**src/rtl/overture_pkg.sv**
```systemverilog
// Shared encodings for the overture register file: instruction modes, condition codes,
// FSM states and register-file geometry.
package overture_pkg;

  localparam int REG_COUNT = 6;
  localparam int IO_INDEX  = 6;

  typedef enum logic [1:0] {
    MODE_IMM  = 2'b00,
    MODE_CALC = 2'b01,
    MODE_COPY = 2'b10,
    MODE_COND = 2'b11
  } mode_e;

  typedef enum logic [2:0] {
    COND_NEVER  = 3'b000,
    COND_EQ     = 3'b001,
    COND_LT     = 3'b010,
    COND_LE     = 3'b011,
    COND_ALWAYS = 3'b100,
    COND_NE     = 3'b101,
    COND_GE     = 3'b110,
    COND_GT     = 3'b111
  } cond_e;

  typedef enum logic [1:0] {
    ST_RUN      = 2'd0,
    ST_WAIT_IN  = 2'd1,
    ST_WAIT_OUT = 2'd2
  } state_e;

endpackage

```
**src/rtl/overture_cond_eval.sv**
```systemverilog
// Combinational branch-condition decode: tests an 8-bit two's-complement value
// against one of eight condition codes.
module overture_cond_eval
  import overture_pkg::*;
(
  input  logic [7:0] value_i,
  input  logic [2:0] code_i,
  output logic       taken_o
);

  logic is_zero;
  logic is_neg;

  assign is_zero = (value_i == 8'h00);
  assign is_neg  = value_i[7];

  always_comb begin
    taken_o = 1'b0;
    case (cond_e'(code_i))
      COND_NEVER:  taken_o = 1'b0;
      COND_EQ:     taken_o = is_zero;
      COND_LT:     taken_o = is_neg;
      COND_LE:     taken_o = is_neg | is_zero;
      COND_ALWAYS: taken_o = 1'b1;
      COND_NE:     taken_o = !is_zero;
      COND_GE:     taken_o = !is_neg;
      COND_GT:     taken_o = !is_neg && !is_zero;
      default:     taken_o = 1'b0;
    endcase
  end

endmodule

```
**src/rtl/overture_regfile.sv**
```systemverilog
// Six-entry register file with immediate/calculate/copy/condition instructions.
// Port-mapped I/O on index 6 is compiled in only when OVERTURE_IO_EN is defined.
module overture_regfile
  import overture_pkg::*;
#(
  parameter int UUID = 0,
  parameter     NAME = ""
) (
  input  logic       clk,
  input  logic       rst,
  input  logic [7:0] Instruction,
  input  logic       Instr_Valid,
  output logic       Instr_Ready,
  input  logic [7:0] ALU_Result,
  output logic [7:0] Input_1,
  output logic [7:0] Input_2,
  output logic [7:0] Reg0,
  output logic [7:0] Reg3,
  output logic       Jump,
  output logic [7:0] Jump_Target,
  input  logic [7:0] In_Data,
  input  logic       In_Valid,
  output logic       In_Ready,
  output logic [7:0] Out_Data,
  output logic       Out_Valid,
  input  logic       Out_Ready
);

  state_e     state_q, state_d;
  logic [7:0] reg_val [REG_COUNT];
  logic       wr_en;
  logic [2:0] wr_idx;
  logic [7:0] wr_data;
  logic       route_en;
  logic [2:0] route_dst;
  logic [7:0] route_data;
  logic [7:0] src_val;
  logic       taken;
  logic       accept;
  logic       jump_q, jump_d;
  logic [7:0] jump_target_q, jump_target_d;
  logic [2:0] src_idx, dst_idx;

`ifdef OVERTURE_IO_EN
  logic       in_ready;
  logic [2:0] wait_dst_q, wait_dst_d;
  logic [7:0] out_data_q, out_data_d;
  logic       out_valid_q, out_valid_d;
`endif

  assign src_idx = Instruction[5:3];
  assign dst_idx = Instruction[2:0];
  assign accept  = Instr_Valid && Instr_Ready;

  overture_cond_eval u_cond (
    .value_i (reg_val[3]),
    .code_i  (Instruction[2:0]),
    .taken_o (taken)
  );

  // Index 7 (and 6 without I/O) reads as zero.
  always_comb begin
    src_val = 8'h00;
    if (src_idx < 3'(REG_COUNT)) begin
      src_val = reg_val[src_idx];
    end
`ifdef OVERTURE_IO_EN
    else if (src_idx == 3'(IO_INDEX)) begin
      src_val = In_Data;
    end
`endif
  end

  always_comb begin
    state_d       = state_q;
    jump_d        = 1'b0;
    jump_target_d = jump_target_q;
    wr_en         = 1'b0;
    wr_idx        = 3'd0;
    wr_data       = 8'h00;
    route_en      = 1'b0;
    route_dst     = dst_idx;
    route_data    = src_val;
`ifdef OVERTURE_IO_EN
    in_ready      = 1'b0;
    wait_dst_d    = wait_dst_q;
    out_data_d    = out_data_q;
    out_valid_d   = out_valid_q;
`endif
    case (state_q)
      ST_RUN: begin
        if (accept) begin
          case (mode_e'(Instruction[7:6]))
            MODE_IMM: begin
              wr_en   = 1'b1;
              wr_idx  = 3'd0;
              wr_data = {2'b00, Instruction[5:0]};
            end
            MODE_CALC: begin
              wr_en   = 1'b1;
              wr_idx  = 3'd3;
              wr_data = ALU_Result;
            end
            MODE_COPY: begin
`ifdef OVERTURE_IO_EN
              if (src_idx == 3'(IO_INDEX) && !In_Valid) begin
                wait_dst_d = dst_idx;
                state_d    = ST_WAIT_IN;
              end else begin
                in_ready = (src_idx == 3'(IO_INDEX));
                route_en = 1'b1;
              end
`else
              route_en = 1'b1;
`endif
            end
            MODE_COND: begin
              if (taken) begin
                jump_d        = 1'b1;
                jump_target_d = reg_val[0];
              end
            end
            default: ;
          endcase
        end
      end
`ifdef OVERTURE_IO_EN
      ST_WAIT_IN: begin
        in_ready = 1'b1;
        if (In_Valid) begin
          state_d    = ST_RUN;
          route_en   = 1'b1;
          route_dst  = wait_dst_q;
          route_data = In_Data;
        end
      end
      ST_WAIT_OUT: begin
        if (Out_Ready) begin
          out_valid_d = 1'b0;
          state_d     = ST_RUN;
        end
      end
`endif
      default: state_d = ST_RUN;
    endcase

    // A completed copy lands either in the output port or the register write port;
    // indices with no backing register simply match nothing below.
    if (route_en) begin
`ifdef OVERTURE_IO_EN
      if (route_dst == 3'(IO_INDEX)) begin
        out_data_d  = route_data;
        out_valid_d = 1'b1;
        state_d     = ST_WAIT_OUT;
      end else
`endif
      begin
        wr_en   = 1'b1;
        wr_idx  = route_dst;
        wr_data = route_data;
      end
    end
  end

  always_ff @(posedge clk or posedge rst) begin
    if (rst) begin
      state_q       <= ST_RUN;
      jump_q        <= 1'b0;
      jump_target_q <= 8'h00;
    end else begin
      state_q       <= state_d;
      jump_q        <= jump_d;
      jump_target_q <= jump_target_d;
    end
  end

  genvar gi;
  for (gi = 0; gi < REG_COUNT; gi++) begin : g_reg
    logic [7:0] data_q;
    always_ff @(posedge clk or posedge rst) begin
      if (rst) begin
        data_q <= 8'h00;
      end else if (wr_en && wr_idx == 3'(gi)) begin
        data_q <= wr_data;
      end
    end
    assign reg_val[gi] = data_q;
  end

`ifdef OVERTURE_IO_EN
  always_ff @(posedge clk or posedge rst) begin
    if (rst) begin
      wait_dst_q  <= 3'd0;
      out_data_q  <= 8'h00;
      out_valid_q <= 1'b0;
    end else begin
      wait_dst_q  <= wait_dst_d;
      out_data_q  <= out_data_d;
      out_valid_q <= out_valid_d;
    end
  end

  assign In_Ready  = in_ready;
  assign Out_Data  = out_data_q;
  assign Out_Valid = out_valid_q;
`else
  logic unused_io;
  assign unused_io = ^{In_Data, In_Valid, Out_Ready};
  assign In_Ready  = 1'b0;
  assign Out_Data  = 8'h00;
  assign Out_Valid = 1'b0;
`endif

  assign Instr_Ready = (state_q == ST_RUN);
  assign Input_1     = reg_val[1];
  assign Input_2     = reg_val[2];
  assign Reg0        = reg_val[0];
  assign Reg3        = reg_val[3];
  assign Jump        = jump_q;
  assign Jump_Target = jump_target_q;

endmodule

```
**config.mk**
```make
export PLATFORM = asap7
export DESIGN_NAME = overture_regfile
export DESIGN_NICKNAME = d
export VERILOG_FILES = /design/src/rtl/overture_pkg.sv /design/src/rtl/overture_cond_eval.sv /design/src/rtl/overture_regfile.sv
export SDC_FILE = /design/constraint.sdc
export NUM_CORES = 1
export LEC_CHECK = 0
export BUFFER_PORTS_ARGS = -buffer_cell BUFx2_ASAP7_75t_R
export CAP_MARGIN = 15
export CORE_ASPECT_RATIO = 0.75
export CORE_MARGIN = 1.2
export CORE_UTILIZATION = 34
export CORNER = BC
export DETAILED_ROUTE_END_ITERATION = 10
export PLACE_DENSITY = 0.59
export SLEW_MARGIN = 20
export SYNTH_ARGS = -nofsm -noshare
export SYNTH_HDL_FRONTEND = slang
export SYNTH_SLANG_ARGS = --single-unit
export TNS_END_PERCENT = 30
```
**constraint.sdc**
```tcl
# times in ps, capacitances in fF
create_clock -name clk -period 260 [get_ports clk]
set_clock_uncertainty 5 [all_clocks]
set_input_delay 13 -clock clk [delete_from_list [all_inputs] [get_ports clk]]
set_output_delay 13 -clock clk [all_outputs]
set_load 1 [all_outputs]
```
==> flow_metrics.py, run 1 <==
metrics = {
    "run_status": {
        "status": "complete, no violations",
    },
    "worst_setup_path": {
        "end_kind": "flop",
        "worstSetupPathType": "flop to flop",
        "cp_max_fo": 9,
        "reg2reg_depth": 5,
        "rrSetupSlack_ps": 57,
        "r2r-end": "Jump_Target[4]",
        "cp-start-kind": "flop",
        "cp-endpoint": "Jump_Target[4]",
        "crit_start": "Reg3[7]",
        "timing.rr.start": "Reg3[7]",
        "arrival_ps": 230,
        "required_ps": 287,
    },
    "timing": {
        "relSlewSlack": 0.551,
        "slew_violations": 0,
        "fmaxAchievable_mhz": 4920,
        "finalCriticalPeriod_ps": 203,
        "hold_violations": 0,
        "tns_ps": 0,
        "rsz0062_at_grt": "false",
        "fin_crit_sh": 0.781,
        "setup_viol": 0,
        "worstMarginPinSlew_ps": 144,
    },
    "place": {
        "dp_hpwl_um": 837,
        "dpl_cell_area_um2": 54.5,
        "port_buffers": 59,
        "gp_routability_congestion": 0.554,
    },
    "final_layout": {
        "layout-drive-gt1-share": 0.367,
        "final_core_utilization": 0.416,
        "nNetsFinal": 487,
        "num_antenna_cells": 0,
        "nFillCells": 755,
        "syn2layout_area_growth_pct": 18.2,
        "design_area_um2": 56.7,
    },
    "floorplan": {
        "dieWidth_um": 16.1,
        "ioPinCount": 81,
        "core_region_area_um2": 136,
        "start_util": 0.352,
        "die_area_um2": 205,
        "fp.dieH_um": 12.7,
        "rows": 37,
    },
    "yosys": {
        "synth_comb_area_leader": "compound AO/OA/AOI/OAI gates",
        "synth_xor_area_frac": 0.00334,
        "synth_top_area_share": 0.450,
        "synthTopCellsByCount": "DFFASRHQNx1, OA21x2, NAND2x1",
        "synthesis.instances": 352,
        "synth.most_common_cell": "DFFASRHQNx1",
        "synth-simple-area-share": 0.173,
        "synth_compound_area_frac": 0.262,
        "synth.avg_cell_area_um2": 0.136,
        "async_flop_share": 1.00,
        "synthDistinctLibCells": 29,
        "synthAdderAreaFrac": 0,
        "synth_ff_type": "DFFASRHQNx1",
        "seq_area_frac_synth": 0.450,
        "ys_ff_latch": 57,
        "synthTopCellsByArea": "DFFASRHQNx1, OA21x2, NAND2x1, AO21x1, INVx1",
        "synth.largest_area_cell": "DFFASRHQNx1",
        "synthesis.area_um2": 48.0,
        "yosys_warnings": 1,
    },
    "grt": {
        "grt_pass1_vias": 3230,
        "grt_use_total": 0.0692,
        "grt_max_degree": 58,
        "grt_remaining_overflow": 0,
        "grt_pass1_wl_um": 1780,
    },
    "run": {
        "maxCapViolations": 0,
    },
    "pwr": {
        "vdd_drop_max_mv": 4.95,
        "p_leak_nw": 27.4,
        "pwr_density_cell_mw_per_mm2": 21600,
    },
    "clock_tree": {
        "cts_resized": 0,
        "cts-root-buf": "BUFx4",
        "clk_path_buf_depth": 2,
        "cts.htree.levels": 3,
        "cts_buffers": 9,
        "clkLatencyLatePin_ps": 46,
        "cts_tree": "built",
        "cts_sinks": 57,
        "clk_pin_slew_ps": 15,
    },
    "route": {
        "drcViolationCount": 0,
        "finalWirelength_um": 1160,
        "firstDrtPassIters": 4,
        "vias": 3566,
        "drt_iter0_markers": 125,
        "wl_per_cell_um": 2.16,
        "antenna_left": 0,
        "vias_per_cell": 6.64,
    },
    "worst_hold_path": {
        "worstHoldPathType": "input pin to flop",
    },
}
[state kept, by name, summed over array words and instances, names as in the netlist]
name and flops:
Jump_Target 8, Reg3 8, Reg0 8, g.data_q 16, Jump 1, Input_1 8, Input_2 8
[where the power goes]
part / leakage, nW / switching (W) / internal [W]
Clock: 1.86 / 0.000131 / 0.000207
Sequential: 6.95 / 0.0000648 / 0.000416
Combinational: 18.6 / 0.000177 / 0.000229
[worst min-delay path by stage]
stage	startpoint	endpoint	slack (ps)	cells past startpoint
after floorplan	ALU_Result[6]	Reg3[6]	36	2
after global placement	g_reg[4].data_q[6]	g_reg[4].data_q[6]	43	2
after detailed placement	g_reg[4].data_q[2]	g_reg[4].data_q[2]	42	2
after CTS	rst	g_reg[4].data_q[5]	0.7	3
after global routing	ALU_Result[6]	Reg0[6]	3	3
final	Instr_Valid	Reg3[1]	4	3
[placed cells by master, fill, tap and decap left out]
cell,count
AND2x2,8
AND3x1,3
AND4x1,1
AND5x1,1
AND5x2,1
AO21x1,40
AO222x2,8
AO32x1,1
BUFx12,4
BUFx2,60
BUFx3,1
BUFx4,9
BUFx8,1
DFFASRHQNx1,57
INVx1,48
INVx2,1
INVx3,1
INVx4,1
INVx6,1
NAND2x1,52
NOR2x1,9
OA211x2,8
OA21x2,56
OAI21x1,8
OR2x2,2
OR2x4,7
OR3x1,1
OR4x1,2
OR5x1,2
TIEHIx1,58
TIELOx1,10
XNOR2x2,1
[area by class of cell]
type / instances / area (um^2) / area share
Clock inverter: 2 / 0.160 / 0.00283
Clock buffer: 14 / 2.03 / 0.0357
Tap cell: 74 / 2.16 / 0.0380
Timing Repair Buffer: 61 / 4.46 / 0.0786
Tie cell: 68 / 2.97 / 0.0524
Multi-Input combinational cell: 211 / 21.1 / 0.372
Inverter: 50 / 2.27 / 0.0401
Sequential cell: 57 / 21.6 / 0.381
[routing by layer]
| metal | GRT usage | wire (um) | up-vias |
|---|---|---|---|
| M7 | 0 | 0 | - |
| M3 | 0.117 | 489 | 238 |
| M4 | 0.0320 | 130 | 47 |
| M6 | 0 | 0 | 0 |
| M2 | 0.176 | 506 | 1985 |
| M5 | 0.0173 | 33 | 0 |
| M1 | - | - | 1296 |
[metrics by stage]
stage          std cells  hold WS [ps]  setup WS (ps)  total power, W
2_1_floorplan        418          35.6           76.7        0.000795
3_3_place_gp         520          42.7           55.3        0.000893
3_5_place_dp         520          42.5           55.8        0.000895
4_1_cts              536         0.681           59.1         0.00123
5_1_grt              537          2.55           52.4         0.00126
6_report             537          3.71           57.0         0.00122
[timing repair]
item	in CTS	in global routing
hold buffers	0	1
setup buffers	0	0
endpoints found under the hold margin	0	2
[cell families after synthesis]
group / Yosys count
xor+xnor: 1
buf+inv: 82
flops: 57
other cells: 2
simple gates: 89
compound gates: 121
[worst max-delay path: stages (launching register included)]
cell         delay [ps]
DFFASRHQNx1          46
AND4x1               24
AO32x1               20
XNOR2x2              35
NAND2x1              33
OA21x2               23
Note: power is estimated with default switching activity, not from simulation.
==> run 2: changes to the inputs <==
Clock period 260 ps to 210 ps, I/O delays scaled along.
==> run 2 against run 1 <==
- clock power down 4%
- power grew 17%
- flip-flop and latch count is the same
- largest power group unchanged
- critical path depth unchanged
- critical path type unchanged
==> flow_metrics.py, run 2 (synthesis results as in run 1) <==
metrics = {
    "pwr": {
        "switching_share": 0.331,
        "p_leak_nw": 28.2,
        "power.share.clock": 0.226,
        "power_frac_comb": 0.357,
        "pwr_density_cell_mw_per_mm2": 24800,
        "power.internal_w": 0.000955,
        "vdd_drop_max_mv": 5.28,
        "switchingPower_w": 0.000472,
        "seq_power_share": 0.417,
    },
    "final_layout": {
        "layout_common_cells": "BUFx2, TIEHIx1, DFFASRHQNx1, OA21x2, NAND2x1",
        "syn2layout_area_growth_pct": 19.9,
        "largest_register_ffs": 16,
        "nFillCells": 727,
        "multiInputGateArea_um2": 21.1,
        "seqCellArea_um2": 21.6,
        "layout-drive-gt1-share": 0.387,
        "nNetsFinal": 502,
        "regMostFlops": "g.data_q",
        "num_antenna_cells": 0,
        "layout_commonest_cell": "BUFx2",
        "design_area_um2": 57.5,
    },
    "clock_tree": {
        "cts_tree": "built",
        "clk_pin_slew_ps": 17,
        "clk_path_buf_depth": 2,
        "clkLatencyLatePin_ps": 46,
        "cts_sinks": 57,
        "cts.htree.levels": 3,
        "cts-root-buf": "BUFx4",
        "cts_buffers": 9,
        "cts_resized": 0,
    },
    "timing": {
        "slew_violations": 0,
        "worstMarginPinSlew_ps": 65.6,
        "tns_ps": 0,
        "setup_viol": 0,
        "fin_crit_sh": 0.892,
        "relSlewSlack": 0.795,
        "rsz0062_at_grt": "false",
        "fmaxAchievable_mhz": 5340,
        "finalCriticalPeriod_ps": 187,
        "hold-worst-slack_ps": 1.85,
        "hold_violations": 0,
    },
    "floorplan": {
        "start_util": 0.352,
        "core_region_area_um2": 136,
        "fp.dieH_um": 12.7,
        "dieWidth_um": 16.1,
        "die_area_um2": 205,
        "rows": 37,
        "ioPinCount": 81,
    },
    "route": {
        "wl_per_cell_um": 2.09,
        "drcViolationCount": 0,
        "firstDrtPassIters": 3,
        "finalWirelength_um": 1150,
        "vias": 3618,
        "antenna_left": 0,
        "drt_iter0_markers": 67,
        "vias_per_cell": 6.55,
    },
    "worst_setup_path": {
        "slowest_delay_ps": 46,
        "cp_slowest_cell": "DFFASRHQNx1",
        "path_cells": "AND4x1, AO32x1, XNOR2x2, NAND2x1, OA21x2",
        "worstSetupPathType": "flop to flop",
        "cp_max_fo": 9,
        "arrival_ps": 215,
        "cp-start-kind": "flop",
        "required_ps": 238,
        "end_kind": "flop",
    },
    "grt": {
        "grt_pass1_wl_um": 1780,
        "grt_use_total": 0.0695,
        "grt_pass1_vias": 3319,
        "grt_max_degree": 28,
        "grt_remaining_overflow": 0,
    },
    "run_status": {
        "status": "complete, no violations",
    },
    "place": {
        "gp_routability_congestion": 0.560,
        "port_buffers": 59,
        "dp_hpwl_um": 861,
        "dpl_cell_area_um2": 55.6,
    },
    "worst_hold_path": {
        "worstHoldPathType": "input pin to flop",
    },
    "run": {
        "maxCapViolations": 0,
    },
}
==> run 2: through the flow <==
step | setup slack [ps] | total power, W | util | instances
finish | 22.7 | 0.00143 | 0.422 | 552
global route | 19.2 | 0.00148 | 0.422 | 552
CTS | 22.7 | 0.00143 | 0.422 | 552
detailed placement | 25.3 | 0.00112 | 0.407 | 532
global placement | 27.3 | 0.00111 | 0.407 | 532
floorplan | 26.7 | 0.000984 | - | 418
==> run 2: worst max-delay path: cells and delay by family, from the launching register on <==
kind,cells,cell delay [ps]
XOR/XNOR,1,29
AO/OA/AOI/OAI,2,43
AND/OR/NAND/NOR,2,50
flip-flops,1,46
==> run 2: repair_timing <==
action | 4_1_cts | 5_1_grt
endpoints found under the hold margin | 18 | 0
hold buffers | 4 | 0
endpoints found under the setup margin | 0 | 0
setup buffers | 0 | 0
==> run 2: final timing paths <==
kind	start	end	slack, ps	cells past startpoint
worst max-delay path	Reg3[7]	Jump_Target[2]	23	5
worst min-delay path	ALU_Result[6]	Reg0[6]	2	3
worst max register to register	Reg3[7]	Jump_Target[2]	23	5
worst min register to register	g_reg[4].data_q[7]	g_reg[4].data_q[7]	43	2
max in group asynchronous	rst	Input_2[7]	164	5
min in group asynchronous	rst	g_reg[4].data_q[1]	8	5
==> run 2: power groups by stage <==
stage / combinational (W) / clock (W) / sequential, W
2_1_floorplan: 0.000387 / 0 / 0.000597
4_1_cts: 0.000513 / 0.000326 / 0.000597
5_1_grt: 0.000537 / 0.000339 / 0.000602
3_3_place_gp: 0.000507 / 0 / 0.000605
6_report: 0.000509 / 0.000323 / 0.000595
3_5_place_dp: 0.000509 / 0 / 0.000606
==> run 2: layout make-up <==
cell class	count	area share
sequential	57	0.376
multi-input combinational	211	0.366
timing repair buffer	76	0.101
tie	68	0.0517
inverter	50	0.0395
tap	74	0.0375
clock buffer	10	0.0200
clock inverter	6	0.00862
==> run 2: layer usage <==
| metal | up-vias | track usage | wire, um |
|---|---|---|---|
| M5 | 0 | 0.0191 | 34 |
| M3 | 227 | 0.123 | 506 |
| M6 | 0 | 0 | 0 |
| M4 | 37 | 0.0312 | 131 |
| M7 | - | 0 | 0 |
| M2 | 2028 | 0.169 | 480 |
| M1 | 1326 | - | - |
==> run 3: changes to the inputs <==
Settings changed: BUFFER_PORTS_ARGS -buffer_cell BUFx2_ASAP7_75t_R to unset, DONT_BUFFER_PORTS set to 1, PLACE_DENSITY 0.59 to 0.53.
Clock period 210 ps to 205 ps, I/O delays scaled along.
==> run 3 against run 2 <==
- first-iteration DRC count fell by 9.0%
- critical path type unchanged
- combinational power fell by 16%
- cell area fell by 7.3%
- sequential power rose by 3%
- fmax fell by 1.2%
==> flow_metrics.py, run 3 (synthesis results as in run 1) <==
metrics = {
    "clock_tree": {
        "cts-root-buf": "BUFx4",
        "cts_resized": 0,
        "cts_tree": "built",
        "cts_sinks": 57,
        "cts.htree.levels": 3,
        "cts_buffers": 9,
        "clkLatencyLatePin_ps": 47,
        "clk_path_buf_depth": 2,
        "clk_pin_slew_ps": 17,
    },
    "pwr": {
        "finalPower_w": 0.00135,
        "switchingPower_w": 0.000465,
        "vdd_drop_max_mv": 5.16,
        "power_frac_comb": 0.315,
        "seq_power_share": 0.450,
        "pwr_density_cell_mw_per_mm2": 25400,
        "power.internal_w": 0.000888,
        "power.share.clock": 0.234,
        "switching_share": 0.344,
        "p_leak_nw": 25.3,
    },
    "run_status": {
        "status": "complete, no violations",
    },
    "final_layout": {
        "layout_common_cells": "TIEHIx1, DFFASRHQNx1, OA21x2, NAND2x1, INVx1",
        "multiInputGateArea_um2": 21.1,
        "regMostFlops": "g.data_q",
        "layout_commonest_cell": "TIEHIx1",
        "design_area_um2": 53.3,
        "syn2layout_area_growth_pct": 11.1,
        "nFillCells": 700,
        "seqCellArea_um2": 21.6,
        "stdcell_count": 498,
        "nNetsFinal": 448,
        "layout-drive-gt1-share": 0.309,
        "num_antenna_cells": 0,
        "largest_register_ffs": 16,
    },
    "worst_setup_path": {
        "cp-start-kind": "flop",
        "end_kind": "flop",
        "worstSetupPathType": "flop to flop",
        "reg2reg_depth": 5,
        "arrival_ps": 218,
        "required_ps": 233,
        "cp_max_fo": 9,
    },
    "timing": {
        "hold_violations": 0,
        "relSlewSlack": 0.522,
        "rsz0062_at_grt": "false",
        "hold-worst-slack_ps": 0.558,
        "fin_crit_sh": 0.925,
        "worstMarginPinSlew_ps": 153,
        "finalCriticalPeriod_ps": 190,
        "fmaxAchievable_mhz": 5280,
        "tns_ps": 0,
        "setup_viol": 0,
        "slew_violations": 0,
    },
    "route": {
        "drcViolationCount": 0,
        "m2Wirelength_um": 484,
        "m4_length_um": 155,
        "firstDrtPassIters": 4,
        "vias": 3446,
        "wl_per_cell_um": 2.36,
        "antenna_left": 0,
        "vias_per_cell": 6.92,
        "finalWirelength_um": 1180,
        "wl_m3_um": 498,
        "drt_iter0_markers": 61,
    },
    "place": {
        "port_buffers": 0,
        "gp_routability_congestion": 0.540,
        "dp_hpwl_um": 830,
        "dp_cells": 466,
        "dpl_cell_area_um2": 50.6,
    },
    "run": {
        "maxCapViolations": 0,
    },
    "worst_hold_path": {
        "worstHoldPathType": "input pin to flop",
        "whs_path_depth": 3,
    },
    "floorplan": {
        "die_area_um2": 205,
        "rows": 37,
        "core_region_area_um2": 136,
        "dieWidth_um": 16.1,
        "start_util": 0.352,
        "fp.dieH_um": 12.7,
        "ioPinCount": 81,
    },
    "grt": {
        "grt_max_degree": 58,
        "grt_remaining_overflow": 0,
        "grt_use_total": 0.0705,
        "grt_pass1_wl_um": 1750,
        "grt_pass1_vias": 3126,
    },
}
## run 3: changes by cell type in the layout (fill, tap and decap cells not counted), sizes merged
cell,change
BUF,-55
INV,+1
## run 3: final timing paths
check                                   startpoint            endpoint  slack, ps
worst max register to register             Reg3[7]      Jump_Target[0]         15
worst min-delay path                Instruction[5]             Reg3[5]        0.6
min in group asynchronous                      rst  g_reg[4].data_q[1]          1
worst min register to register  g_reg[4].data_q[0]  g_reg[4].data_q[0]         43
max in group asynchronous                      rst          Input_2[6]        151
worst max-delay path                       Reg3[7]      Jump_Target[0]         15
## run 3: repair_timing
item | CTS | global route
hold endpoints to repair | 107 | 0
hold buffers | 16 | 0
setup buffers | 0 | 0
## run 3: cell type report
class / instances / area share
Sequential cell: 57 / 0.405
Multi-Input combinational cell: 211 / 0.395
Tie cell: 68 / 0.0558
Inverter: 50 / 0.0426
Tap cell: 74 / 0.0404
Timing Repair Buffer: 22 / 0.0317
Clock buffer: 9 / 0.0172
Clock inverter: 7 / 0.0120
## run 3: power groups by stage
stage / Combinational, W / Sequential (W) / Clock [W]
2_1_floorplan: 0.000397 / 0.000611 / 0
3_3_place_gp: 0.000418 / 0.000619 / 0
3_5_place_dp: 0.000420 / 0.000620 / 0
4_1_cts: 0.000432 / 0.000610 / 0.000321
5_1_grt: 0.000453 / 0.000616 / 0.000334
6_report: 0.000427 / 0.000610 / 0.000317
## run 3: per-layer routing
| metal | vias to the layer above | part of all wire | global-route usage |
|---|---|---|---|
| M6 | 0 | 0 | 0 |
| M3 | 247 | 0.42 | 0.121 |
| M1 | 1218 | - | - |
| M4 | 44 | 0.13 | 0.0417 |
| M7 | - | 0 | 0 |
| M2 | 1937 | 0.41 | 0.168 |
| M5 | 0 | 0.033 | 0.0185 |
## run 3: critical path: stages (launching register included)
cell and delay (ps):
DFFASRHQNx1 46, AND4x1 23, AO32x1 19, XNOR2x2 29, NAND2x1 27, OA21x2 24
## run 3: through the flow
stage / utilization / worst slack [ps]
after floorplan: - / 21.7
after global placement: 0.371 / 20.8
after detailed placement: 0.371 / 19.9
after CTS: 0.391 / 16.5
after global routing: 0.391 / 10.1
final: 0.391 / 15.4
